<file path="config.mk">
export PLATFORM = asap7
export DESIGN_NAME = byte_packer
export DESIGN_NICKNAME = d
export VERILOG_FILES = /design/src/rtl/byte_packer.sv
export SDC_FILE = /design/constraint.sdc
export NUM_CORES = 1
export LEC_CHECK = 0
export BUFFER_PORTS_ARGS = -buffer_cell BUFx2_ASAP7_75t_R
export CORE_MARGIN = 1.2
export CORE_UTILIZATION = 44
export CORNER = BC
export DETAILED_ROUTE_END_ITERATION = 10
export HOLD_SLACK_MARGIN = 10.0
export PLACE_DENSITY = 0.76
export SYNTH_ARGS = -nofsm -noshare
export SYNTH_HDL_FRONTEND = slang
export SYNTH_SLANG_ARGS = --single-unit
</file>
<file path="constraint.sdc">
# times in ps, capacitances in fF
create_clock -name clk -period 200 [get_ports clk]
set_input_delay 20 -clock clk [delete_from_list [all_inputs] [get_ports clk]]
set_output_delay 20 -clock clk [all_outputs]
set_load 0.5 [all_outputs]
</file>
<file path="src/rtl/byte_packer.sv">
// Byte-stream to 32-bit word assembler: the first byte lands in [31:24], and in_last
// flushes a partial word with PAD in the unused low lanes.
module byte_packer #(
    parameter logic [7:0] PAD = 8'h00
) (
    input  logic        clk,
    input  logic        reset,
    input  logic [7:0]  in_data,
    input  logic        in_valid,
    input  logic        in_last,
    output logic        in_ready,
    output logic [31:0] out_word,
    output logic        out_valid,
    output logic [2:0]  out_bytes,
    input  logic        out_ready,
    output logic        busy
);

    localparam int unsigned BYTE_W  = 8;
    localparam int unsigned LANES   = 4;
    localparam int unsigned CNT_W   = 2;
    localparam int unsigned BYTES_W = 3;

    // Packed lanes: element LANES-1 is bits [31:24], so byte number k is element ~k.
    typedef logic [LANES-1:0][BYTE_W-1:0] lanes_t;

    logic [CNT_W-1:0] cnt;
    lanes_t           acc;
    lanes_t           merged;
    lanes_t           flushed;
    logic             accept;
    logic             complete;
    logic             take;

    // in_ready depends only on registered state and out_ready.
    assign in_ready = !out_valid || out_ready;
    assign accept   = in_valid && in_ready;
    assign complete = accept && ((cnt == CNT_W'(LANES - 1)) || in_last);
    assign take     = out_valid && out_ready;
    assign busy     = (cnt != '0);

    // Insert the incoming byte, then force every lane after it to PAD for an early flush.
    always_comb begin
        merged       = acc;
        merged[~cnt] = in_data;
        flushed      = merged;
        for (int k = 0; k < LANES; k++) begin
            if (CNT_W'(k) > cnt) begin
                flushed[~CNT_W'(k)] = PAD;
            end
        end
    end

    always_ff @(posedge clk) begin
        if (reset) begin
            cnt       <= '0;
            acc       <= {LANES{PAD}};
            out_word  <= '0;
            out_bytes <= '0;
            out_valid <= 1'b0;
        end else if (complete) begin
            // A completion overwrites any word taken in the same cycle.
            out_word  <= flushed;
            out_bytes <= BYTES_W'(cnt) + BYTES_W'(1);
            out_valid <= 1'b1;
            cnt       <= '0;
            acc       <= {LANES{PAD}};
        end else begin
            if (accept) begin
                acc <= merged;
                cnt <= cnt + CNT_W'(1);
            end
            if (take) begin
                out_valid <= 1'b0;
            end
        end
    end

endmodule

</file>
# == After elaboration in Yosys (flattened, before gate mapping) ==
# Index checks and enable logic that the tools add are counted.
# op_classes
mul,0
n_bitwise,1
reduce_logical,10
eq_ne,1
magnitude_cmp,4
n_mux,7
n_addsub,2
div,0
shifts,0
# ops
operator,count
bitwise mux 32 bit,1
2-to-1 mux 8 bit,3
demux 8 bit (select 2 bit),1
greater-than comparator 2 bit (first input constant),2
logical AND 1 bit,4
nonzero test 2 bit,2
adder 2 x 1 -> 3 bit (second input constant),1
less-than comparator 2 x 3 -> 1 bit (second input constant),1
adder 2 x 1 -> 2 bit (second input constant),1
equality test 2 bit (second input constant),1
>= comparator 2 x 1 -> 1 bit (second input constant),1
logical OR 1 bit,2
2-to-1 mux 1 bit,2
inverter 2 bit,1
OR reduction 2 bit,1
zero test 1 bit,1
# word_totals
n_memories,0
ram_bits,0
ff_bits,70
elab_cells,33
in_bits,13
latchBits,0
rom_bits,0

# == Logic depth before layout (Yosys ltp) ==
# Gate-level depths: netlist of run 1.
# logic_depth
depth_word,7
depth_mapped,6
depth_no_buf,4

# == Worst setup path before layout of run 1 ==
# No wires, ideal clock.
# synth_path
path_kind,register to register
from,register cnt[1]
to,register acc[15] in the netlist's numbering
t_arrival_ps,157.2
period_less_slack_ps,172.3
setup_ps,15.0
path_stages_with_launch,7
n_path_buf,2
t_required_ps,185.0
setup_slack_ps,27.7
cell_sequence,DFFHQNx1 > BUFx4f > INVx1 > AND3x1 > BUFx6f > AND2x2 > OA21x2
# synth_between
elab_chain_cells,6
word_cells_on_any_way,11
cone_classes,2 x order compare; 1 x eq/ne; 3 x mux; 1 x bitwise; 4 x reduce/logical
# synth_lines
element,line_no,source
start: declaration,27,logic [CNT_W-1:0] cnt;
start signal: assignment,71,cnt <= cnt + CNT_W'(1);
inverter 2 bit,45,merged[~cnt] = in_data;
less-than comparator 2 x 3 -> 1 bit (implied by the code) or >= comparator 2 x 1 -> 1 bit (tied branches),45,
logical AND 1 bit (implied by the code),45,
2-to-1 mux 8 bit (implied by the code),45,
demux 8 bit (select 2 bit),45,
bitwise mux 32 bit,45,
end signal: assignment,57,acc <= {LANES{PAD}};
end signal: assignment,67,acc <= {LANES{PAD}};
end signal: assignment,70,acc <= merged;
end: declaration,28,lanes_t acc;
# Several ways; a longest one is shown, not always the timed one.
# A chain may end at the register's enable or synchronous reset.

# == Worst setup path after layout of run 1 ==
# layout_path
from,register cnt[0]
to,register out_word[19]
# layout_between
elab_chain_cells,6
word_cells_on_any_way,10
cone_classes,2 x order compare; 1 x eq/ne; 3 x mux; 1 x bitwise; 3 x reduce/logical
# layout_lines
element,line_no,source
inverter 2 bit,45,
less-than comparator 2 x 3 -> 1 bit (implied by the code) or >= comparator 2 x 1 -> 1 bit (tied branches),45,
logical AND 1 bit (implied by the code),45,
2-to-1 mux 8 bit (implied by the code),45,
demux 8 bit (select 2 bit),45,
bitwise mux 32 bit,45,
end signal: assignment,63,out_word <= flushed;
end: declaration,12,"output logic [31:0] out_word,"
# Several ways; a longest one is shown, not always the timed one.

==> flow_metrics.env, run 1 <==
export IMPL_status="finished clean"
export IMPL_crit_path_start_kind="flip-flop"
export IMPL_yosysSeqAreaShare_pct=44.8
export IMPL_port_buffers=50
export IMPL_place_gp_congestion=0.569
export IMPL_wl_m2_um=324
export IMPL_synth_xor_area_share_pct=0.397
export IMPL_layout_common_cells="BUFx2, DFFHQNx1, INVx1"
export IMPL_drt_total_wl_um=822
export IMPL_slew_headroom_pct=71.5
export IMPL_grt_pass1_vias=2679
export IMPL_diodes=0
export IMPL_worst_ep_required_time_ps=232
export IMPL_cts_max_level=3
export IMPL_power_density_mw_per_mm2=20300
export IMPL_synth_compound_area_share_pct=32.3
export IMPL_die_height_um=12.0
export IMPL_r2r_slack_ps=7
export IMPL_period_needed_ps=193
export IMPL_synth_comb_area_leader="compound AO/OA/AOI/OAI gates"
export IMPL_boundaryPins=51
export IMPL_cts_buffers=9
export IMPL_hold_viol_final=0
export IMPL_drv_slew=0
export IMPL_place_area_um2=45.0
export IMPL_cts_sinks=62
export IMPL_grt_max_degree=30
export IMPL_antenna_left=0
export IMPL_die_area_um2=144
export IMPL_power_total_mw=0.968
export IMPL_grtUsageTotal_pct=7.06
export IMPL_dp_hpwl_um=575
export IMPL_critPathMaxStageDelay_ps=47
export IMPL_die_x_um=12.0
export IMPL_design_area_um2=47.7
export IMPL_rsz0062_at_grt="false"
export IMPL_postCtsSetupRepairBufs=0
export IMPL_clock_skew_ps=3.16
export IMPL_syn_area_um2=40.4
export IMPL_drt_iter0_markers=80
export IMPL_clk_path_buf_depth=2
export IMPL_cts_tree="built"
export IMPL_setup_viol=0
export IMPL_yosysUniqueCellTypes=24
export IMPL_post_route_period_util_pct=96.7
export IMPL_core_um2=87.2
export IMPL_path_class="flip-flop to flip-flop"
export IMPL_final_nets=373
export IMPL_avgRoutedWirePerCell_um=1.91
export IMPL_rows=34
export IMPL_syn_to_final_growth_pct=18.2
export IMPL_synth_cells=293
export IMPL_maxCapViolations=0
export IMPL_worst_slew_pin_slew_ps=91.3
export IMPL_grt_overflow_total=0
export IMPL_cp_cell_sequence="INVx1 > NAND2x1 > OA211x2 > AOI211x1"
export IMPL_layout_commonest_cell="BUFx2"
export IMPL_start_util_pct=46.3
export IMPL_synth_avg_cell_area_um2=0.138
export IMPL_critPathMaxFanout=13
export IMPL_ys_ff_latch=62
export IMPL_wl_m3_um=382
export IMPL_critPathCaptureType="flip-flop"
export IMPL_hold_path_class="input pin to flip-flop"
export IMPL_synth_simple_area_share_pct=12.5
export IMPL_leakagePower_nw=27.4
export IMPL_clock_latency_ps=44
export IMPL_drc=0
export IMPL_vias_per_cell=6.72
export IMPL_clock_fmax_mhz=5170
export IMPL_synth_nets=306
export IMPL_arrival_ps=225
export IMPL_drive_gt1_share_pct=44.1
export IMPL_finalWorstSetupSlack_ps=6.61
export IMPL_pre_cts_slack_ps=16.4
export IMPL_wl_m4_um=91
export IMPL_first_pass_iters=4
export IMPL_path_clk_slew_ps=22
export IMPL_finalSetupTns_ps=0
export IMPL_grt_pass1_wl_mm=1.33
export IMPL_synth_fa_ha_area_share_pct=0
export IMPL_root_buffer="BUFx2"
export IMPL_vdd_drop_max_uv=4370
export IMPL_via_count=2897
export IMPL_cp_slowest_cell="DFFHQNx1"
export IMPL_ys_warn_count=1
-- state kept, by name, summed over array words and instances, names as in the netlist --
| name | count |
|---|---|
| acc | 24 |
| cnt | 2 |
| out_word | 32 |
| out_bytes | 3 |
| out_valid | 1 |
-- worst paths after layout --
path / cells past startpoint / end / startpoint
max: 4 / out_word[19]$_SDFFE_PP0P_ / cnt[0]$_SDFFE_PP0P_
min: 3 / acc[18]$_SDFFE_PP0P_ / in_data[2]
max reg2reg: 4 / out_word[19]$_SDFFE_PP0P_ / cnt[0]$_SDFFE_PP0P_
min reg2reg: 1 / out_word[15]$_SDFFE_PP0P_ / out_word[15]$_SDFFE_PP0P_
-- layout make-up --
type                    instances  area (um2)
fillers                       435        39.5
multi-input cells             160        18.3
flip-flops and latches         62        18.1
repair buffers                 78        5.92
inverters                      49        2.16
well taps                      68        1.98
clock buffers                  14        1.31
-- cell usage after synthesis, drive strengths merged --
cell	number	area share, %
AOI21	1	0.29
AOI211	24	10
BUF	22	4.7
OR3	8	1.7
AO21	16	3.5
OAI21	1	0.29
INV	49	5.3
NOR2	8	1.7
OA21	10	2.5
AND3	3	0.65
OR2	1	0.22
OAI22	1	0.36
NAND2	21	4.5
OA211	43	12
AND2	11	2.5
AO32	9	2.6
NAND3	2	1.1
XNOR2	1	0.40
DFFHQN	62	45
-- per-stage QoR --
stage / cells / hold slack, ps / util (%)
5_1_grt: 431 / 10.5 / 54.7
6_report: 431 / 11.6 / 54.7
4_1_cts: 431 / 11.5 / 54.7
3_5_place_dp: 397 / 40.1 / 51.5
2_1_floorplan: 293 / 22.6 / -
3_3_place_gp: 397 / 39.9 / 51.5
-- logic make-up (layout without fill, tap and decap cells) --
kind of cell           count (synthesis)  count (layout)
AND/OR/NAND/NOR                       54              54
buffers and inverters                 71             141
AO/OA/AOI/OAI                        105             105
XOR/XNOR                               1               1
flip-flops                            62              62
-- metal layers --
metal	global-route usage, %	part of all wire [%]
M3	13.4	46
M4	2.49	11
M2	16.2	39
M7	0	0
M6	0	0
M5	2.40	3.0
-- where the power goes --
part	switching, mW	internal (mW)
clock network	0.159	0.135
registers	0.0168	0.498
logic	0.0831	0.0754
total	0.259	0.709
-- timing repair --
| item | 4_1_cts | 5_1_grt |
|---|---|---|
| endpoints found under the hold margin | 32 | 0 |
| resized for setup | 1 | 0 |
| hold buffers | 20 | 0 |
| setup endpoints to repair | 1 | 0 |
-- critical path, delay by kind of cell, from the launching register on --
kind,cells,cell delay [ps]
buf+inv,1,46
flops,1,47
compound gates,2,46
simple gates,1,36
Note: power is estimated with default switching activity, not from simulation.
==> inputs of run 2 (changes only) <==
Settings changed: BUFFER_PORTS_ARGS -buffer_cell BUFx2_ASAP7_75t_R to not set, DONT_BUFFER_PORTS set to 1, PLACE_DENSITY 0.76 to 0.71.
==> run 2 against run 1 <==
Against the previous run: total power decreased by 0.82%; combinational power is 8% lower; clock skew about the same; clock-buffer cell count up 2; cell count decreased by 7.2%; sequential power about the same; critical path depth unchanged; die area unchanged; flip-flop and latch count unchanged; routed wire length rose by 3.9%; cell area fell by 4.6%; hold slack lost 4.3 ps; critical path type is now flip-flop to output port; critical endpoint is now busy.
==> flow_metrics.env, run 2 (synthesized netlist as in run 1, its figures left out) <==
export IMPL_port_buffers=0
export IMPL_grt_pass1_wl_mm=1.36
export IMPL_hold_viol_final=0
export IMPL_clk_path_buf_depth=2
export IMPL_setup_viol=0
export IMPL_die_x_um=12.0
export IMPL_diodes=0
export IMPL_cts_max_level=3
export IMPL_wl_m2_um=339
export IMPL_wl_m3_um=386
export IMPL_wl_m4_um=95
export IMPL_final_nets=340
export IMPL_leakagePower_nw=26.0
export IMPL_root_buffer="BUFx2"
export IMPL_path_class="flip-flop to output port"
export IMPL_maxCapViolations=0
export IMPL_post_route_period_util_pct=95.2
export IMPL_path_clk_slew_ps=23
export IMPL_status="finished clean"
export IMPL_finalSetupTns_ps=0
export IMPL_layout_commonest_cell="DFFHQNx1"
export IMPL_place_gp_congestion=0.551
export IMPL_power_density_mw_per_mm2=21100
export IMPL_rsz0062_at_grt="false"
export IMPL_grtUsageTotal_pct=7.25
export IMPL_grt_max_degree=30
export IMPL_die_height_um=12.0
export IMPL_worstRegToRegCells=6
export IMPL_critPathMaxFanout=29
export IMPL_vias_per_cell=7.14
export IMPL_clock_latency_ps=45
export IMPL_top_regs="out_word: 32 flops, acc: 24 flops, out_bytes: 3 flops"
export IMPL_die_area_um2=144
export IMPL_hp_start="reset"
export IMPL_drv_slew=0
export IMPL_dp_hpwl_um=554
export IMPL_clock_fmax_mhz=5250
export IMPL_clock_skew_ps=3.19
export IMPL_rows=34
export IMPL_worst_slew_pin_slew_ps=120
export IMPL_drt_iter0_markers=61
export IMPL_hold_path_class="input pin to flip-flop"
export IMPL_vdd_drop_max_uv=4150
export IMPL_arrival_ps=170
export IMPL_holdPathEnd="out_word[11]$_SDFFE_PP0P_"
export IMPL_start_util_pct=46.3
export IMPL_worst_ep_required_time_ps=180
export IMPL_via_count=2855
export IMPL_grt_overflow_total=0
export IMPL_grt_pass1_vias=2611
export IMPL_hold_slack_ps=7.38
export IMPL_regMostFlops="out_word"
export IMPL_period_needed_ps=190
export IMPL_first_pass_iters=3
export IMPL_r2r_slack_ps=12
export IMPL_largest_register_ffs=32
export IMPL_r2r_end="out_word[17]$_SDFFE_PP0P_"
export IMPL_avgRoutedWirePerCell_um=2.14
export IMPL_crit_path_start_kind="flip-flop"
export IMPL_antenna_left=0
export IMPL_power_total_mw=0.960
export IMPL_whs_path_depth=2
export IMPL_cts_buffers=9
export IMPL_drt_total_wl_um=854
export IMPL_cts_tree="built"
export IMPL_drc=0
export IMPL_r2r_start="cnt[0]$_SDFFE_PP0P_"
export IMPL_cts_sinks=62
export IMPL_critPathCaptureType="output port"
export IMPL_slew_headroom_pct=62.5
export IMPL_syn_to_final_growth_pct=12.8
export IMPL_core_um2=87.2
export IMPL_drive_gt1_share_pct=38.9
export IMPL_boundaryPins=51
export IMPL_layout_common_cells="DFFHQNx1, BUFx2, INVx1"
run 2: worst max-delay path by stage:
stage                        start                        end  slack (ps)  cells past startpoint
6_report       cnt[1]$_SDFFE_PP0P_                       busy          10                      4
3_3_place_gp   cnt[0]$_SDFFE_PP0P_  out_bytes[1]$_SDFFE_PP0P_          19                      6
2_1_floorplan  cnt[1]$_SDFFE_PP0P_       acc[15]$_SDFFE_PP0P_          28                      6
4_1_cts        cnt[1]$_SDFFE_PP0P_                       busy         0.6                      4
5_1_grt        cnt[1]$_SDFFE_PP0P_                       busy           4                      4
3_5_place_dp   cnt[0]$_SDFFE_PP0P_  out_bytes[1]$_SDFFE_PP0P_          19                      6
run 2: repair_timing:
action	in CTS	in global routing
hold buffers	37	0
gates resized for setup	0	1
endpoints found under the hold margin	60	0
setup buffers	0	1
endpoints found under the setup margin	0	2
run 2: critical path, cell delays in order, from the launching register on:
cell      delay [ps]
DFFHQNx1          45
BUFx6f            25
AND2x2            24
INVx2             13
BUFx3             15
run 2: cell type report:
type                       instances  area, um2
clock buffer                      16       1.37
fill                             429       41.7
inverter                          49       2.16
multi-input combinational        160       18.3
sequential                        62       18.1
tap                               68       1.98
timing repair buffer              45       3.69
run 2: routing by layer:
| layer | vias to the layer above | global-route usage [%] | share of wire [%] |
|---|---|---|---|
| M6 | 0 | 0 | 0 |
| M5 | 0 | 2.65 | 3.7 |
| M3 | 200 | 13.2 | 45 |
| M4 | 39 | 2.51 | 11 |
| M2 | 1534 | 17.1 | 40 |
| M7 | - | 0 | 0 |
| M1 | 1082 | - | - |
run 2: per-stage QoR:
stage | std cells | cell area (um2) | util (%) | setup WS (ps)
finish | 400 | 45.6 | 52.2 | 9.54
global route | 400 | 45.6 | 52.2 | 3.90
CTS | 399 | 45.4 | 52.0 | 0.649
detailed placement | 346 | 41.3 | 47.4 | 19.1
global placement | 346 | 41.3 | 47.4 | 19.3
floorplan | 293 | 40.4 | - | 27.7
run 2: where the power goes:
group          leakage, nW  switching (mW)  internal [mW]
combinational         15.0          0.0806         0.0654
clock                0.924           0.163          0.136
sequential            10.1          0.0165          0.498
==> inputs of run 3 (changes only) <==
==> constraint.sdc (replaced) <==
# times in ps, capacitances in fF
create_clock -name clk -period 200 [get_ports clk]
set_input_delay 20 -clock clk [delete_from_list [all_inputs] [get_ports clk]]
set_output_delay 20 -clock clk [all_outputs]
set_load 5 [all_outputs]
==> run 3 against run 2 <==
Against the previous run: critical path depth unchanged; clock skew shrank 0.20 ps; hold slack lost 0.39 ps; largest power group unchanged.
==> flow_metrics.env, run 3 (synthesized netlist as in run 1, its figures left out) <==
export IMPL_status="finished clean"
export IMPL_drc=0
export IMPL_antenna_left=0
export IMPL_cp_cell_sequence="BUFx10 > AND2x2 > INVx2 > BUFx3"
export IMPL_power_density_mw_per_mm2=21600
export IMPL_avgRoutedWirePerCell_um=2.12
export IMPL_boundaryPins=51
export IMPL_worstSetupStartpoint="cnt[1]$_SDFFE_PP0P_"
export IMPL_clk_path_buf_depth=2
export IMPL_slew_headroom_pct=60.7
export IMPL_diodes=0
export IMPL_leakagePower_nw=26.1
export IMPL_hold_slack_ps=6.98
export IMPL_vias_per_cell=7.09
export IMPL_final_nets=339
export IMPL_grt_pass1_vias=2598
export IMPL_nFillCells=430
export IMPL_hold_viol_final=0
export IMPL_cts_buffers=9
export IMPL_period_needed_ps=194
export IMPL_rows=34
export IMPL_regMostFlops="out_word"
export IMPL_maxCapViolations=0
export IMPL_layout_common_cells="DFFHQNx1, BUFx2, INVx1"
export IMPL_path_clk_slew_ps=22
export IMPL_drv_slew=0
export IMPL_cp_slowest_cell="DFFHQNx1"
export IMPL_cts_tree="built"
export IMPL_die_area_um2=144
export IMPL_path_class="flip-flop to output port"
export IMPL_top_regs="out_word: 32 flops, acc: 24 flops, out_bytes: 3 flops"
export IMPL_critPathMaxStageDelay_ps=45
export IMPL_drt_iter0_markers=74
export IMPL_start_util_pct=46.3
export IMPL_root_buffer="BUFx2"
export IMPL_cts_max_level=3
export IMPL_worst_ep_required_time_ps=180
export IMPL_r2r_start="cnt[0]$_SDFFE_PP0P_"
export IMPL_setup_viol=0
export IMPL_dp_hpwl_um=554
export IMPL_core_um2=87.2
export IMPL_critPathMaxFanout=29
export IMPL_hp_start="reset"
export IMPL_crit_path_start_kind="flip-flop"
export IMPL_worst_slew_pin_slew_ps=126
export IMPL_clock_latency_ps=44
export IMPL_layout_commonest_cell="DFFHQNx1"
export IMPL_first_pass_iters=4
export IMPL_grt_pass1_wl_mm=1.35
export IMPL_rsz0062_at_grt="false"
export IMPL_cts_sinks=62
export IMPL_drive_gt1_share_pct=38.7
export IMPL_arrival_ps=174
export IMPL_place_gp_congestion=0.551
export IMPL_clock_fmax_mhz=5160
export IMPL_grt_overflow_total=0
export IMPL_drt_total_wl_um=847
export IMPL_ff_latch_area_um2=18.1
export IMPL_port_buffers=0
export IMPL_multiInputGateArea_um2=18.3
export IMPL_via_count=2830
export IMPL_die_x_um=12.0
export IMPL_largest_register_ffs=32
export IMPL_vdd_drop_max_uv=4180
export IMPL_hold_path_class="input pin to flip-flop"
export IMPL_die_height_um=12.0
export IMPL_syn_to_final_growth_pct=12.8
export IMPL_grt_max_degree=30
export IMPL_clock_skew_ps=2.98
export IMPL_finalSetupTns_ps=0
export IMPL_critPathCaptureType="output port"
export IMPL_post_route_period_util_pct=96.9
export IMPL_grtUsageTotal_pct=7.23
==> run 3: cell count changes in the layout (fill, tap and decap cells not counted), sizes merged <==
cell | before | now
BUF | 61 | 60
==> run 3: final timing paths <==
path / slack [ps] / cells after the start / to
setup reg to reg: 13 / 6 / out_word[23]$_SDFFE_PP0P_
setup / recovery: 6 / 4 / busy
hold reg to reg: 40 / 1 / out_word[29]$_SDFFE_PP0P_
hold / removal: 7 / 2 / out_word[11]$_SDFFE_PP0P_
==> run 3: metrics by stage <==
step / instances / cell area, um2 / setup WS [ps] / utilization, % / power, mW
global placement: 346 / 41.3 / 19.3 / 47.4 / 0.680
CTS: 398 / 45.3 / 3.27 / 52.0 / 0.985
detailed placement: 346 / 41.3 / 19.1 / 47.4 / 0.681
floorplan: 293 / 40.4 / 27.7 / - / 0.674
global route: 399 / 45.5 / 0.201 / 52.2 / 1.01
finish: 399 / 45.5 / 6.14 / 52.2 / 0.985
==> run 3: cell type report <==
class / count / share of cell area, %
multi-input cells: 160 / 40.1
inverters: 49 / 4.74
repair buffers: 44 / 8.07
flip-flops and latches: 62 / 39.7
clock buffers: 16 / 3.01
well taps: 68 / 4.35
==> run 3: timing repair <==
item / CTS / global route
pin swaps: 0 / 1
endpoints found under the setup margin: 1 / 2
endpoints found under the hold margin: 60 / 0
gates resized for setup: 1 / 1
hold buffers: 36 / 0
setup buffers: 0 / 1
cloned: 0 / 0
==> run 3: metal layers <==
metal  wire [um]  vias to the layer above  GRT usage, %
M1             -                     1080             -
M2           336                     1518          17.1
M3           382                      190          13.2
M4            95                       42          2.51
M5            32                        0          2.59
M6             0                        0             0
M7             0                        -             0
==> run 3: worst max-delay path, delay by kind of cell, from the launching register on <==
kind                   cells  cell delay (ps)
flip-flops                 1               45
AND/OR/NAND/NOR            1               22
buffers and inverters      3               60
==> run 3: power breakdown <==
group,internal [mW],switching [mW]
clock network,0.136,0.162
registers,0.498,0.0165
logic,0.0659,0.106
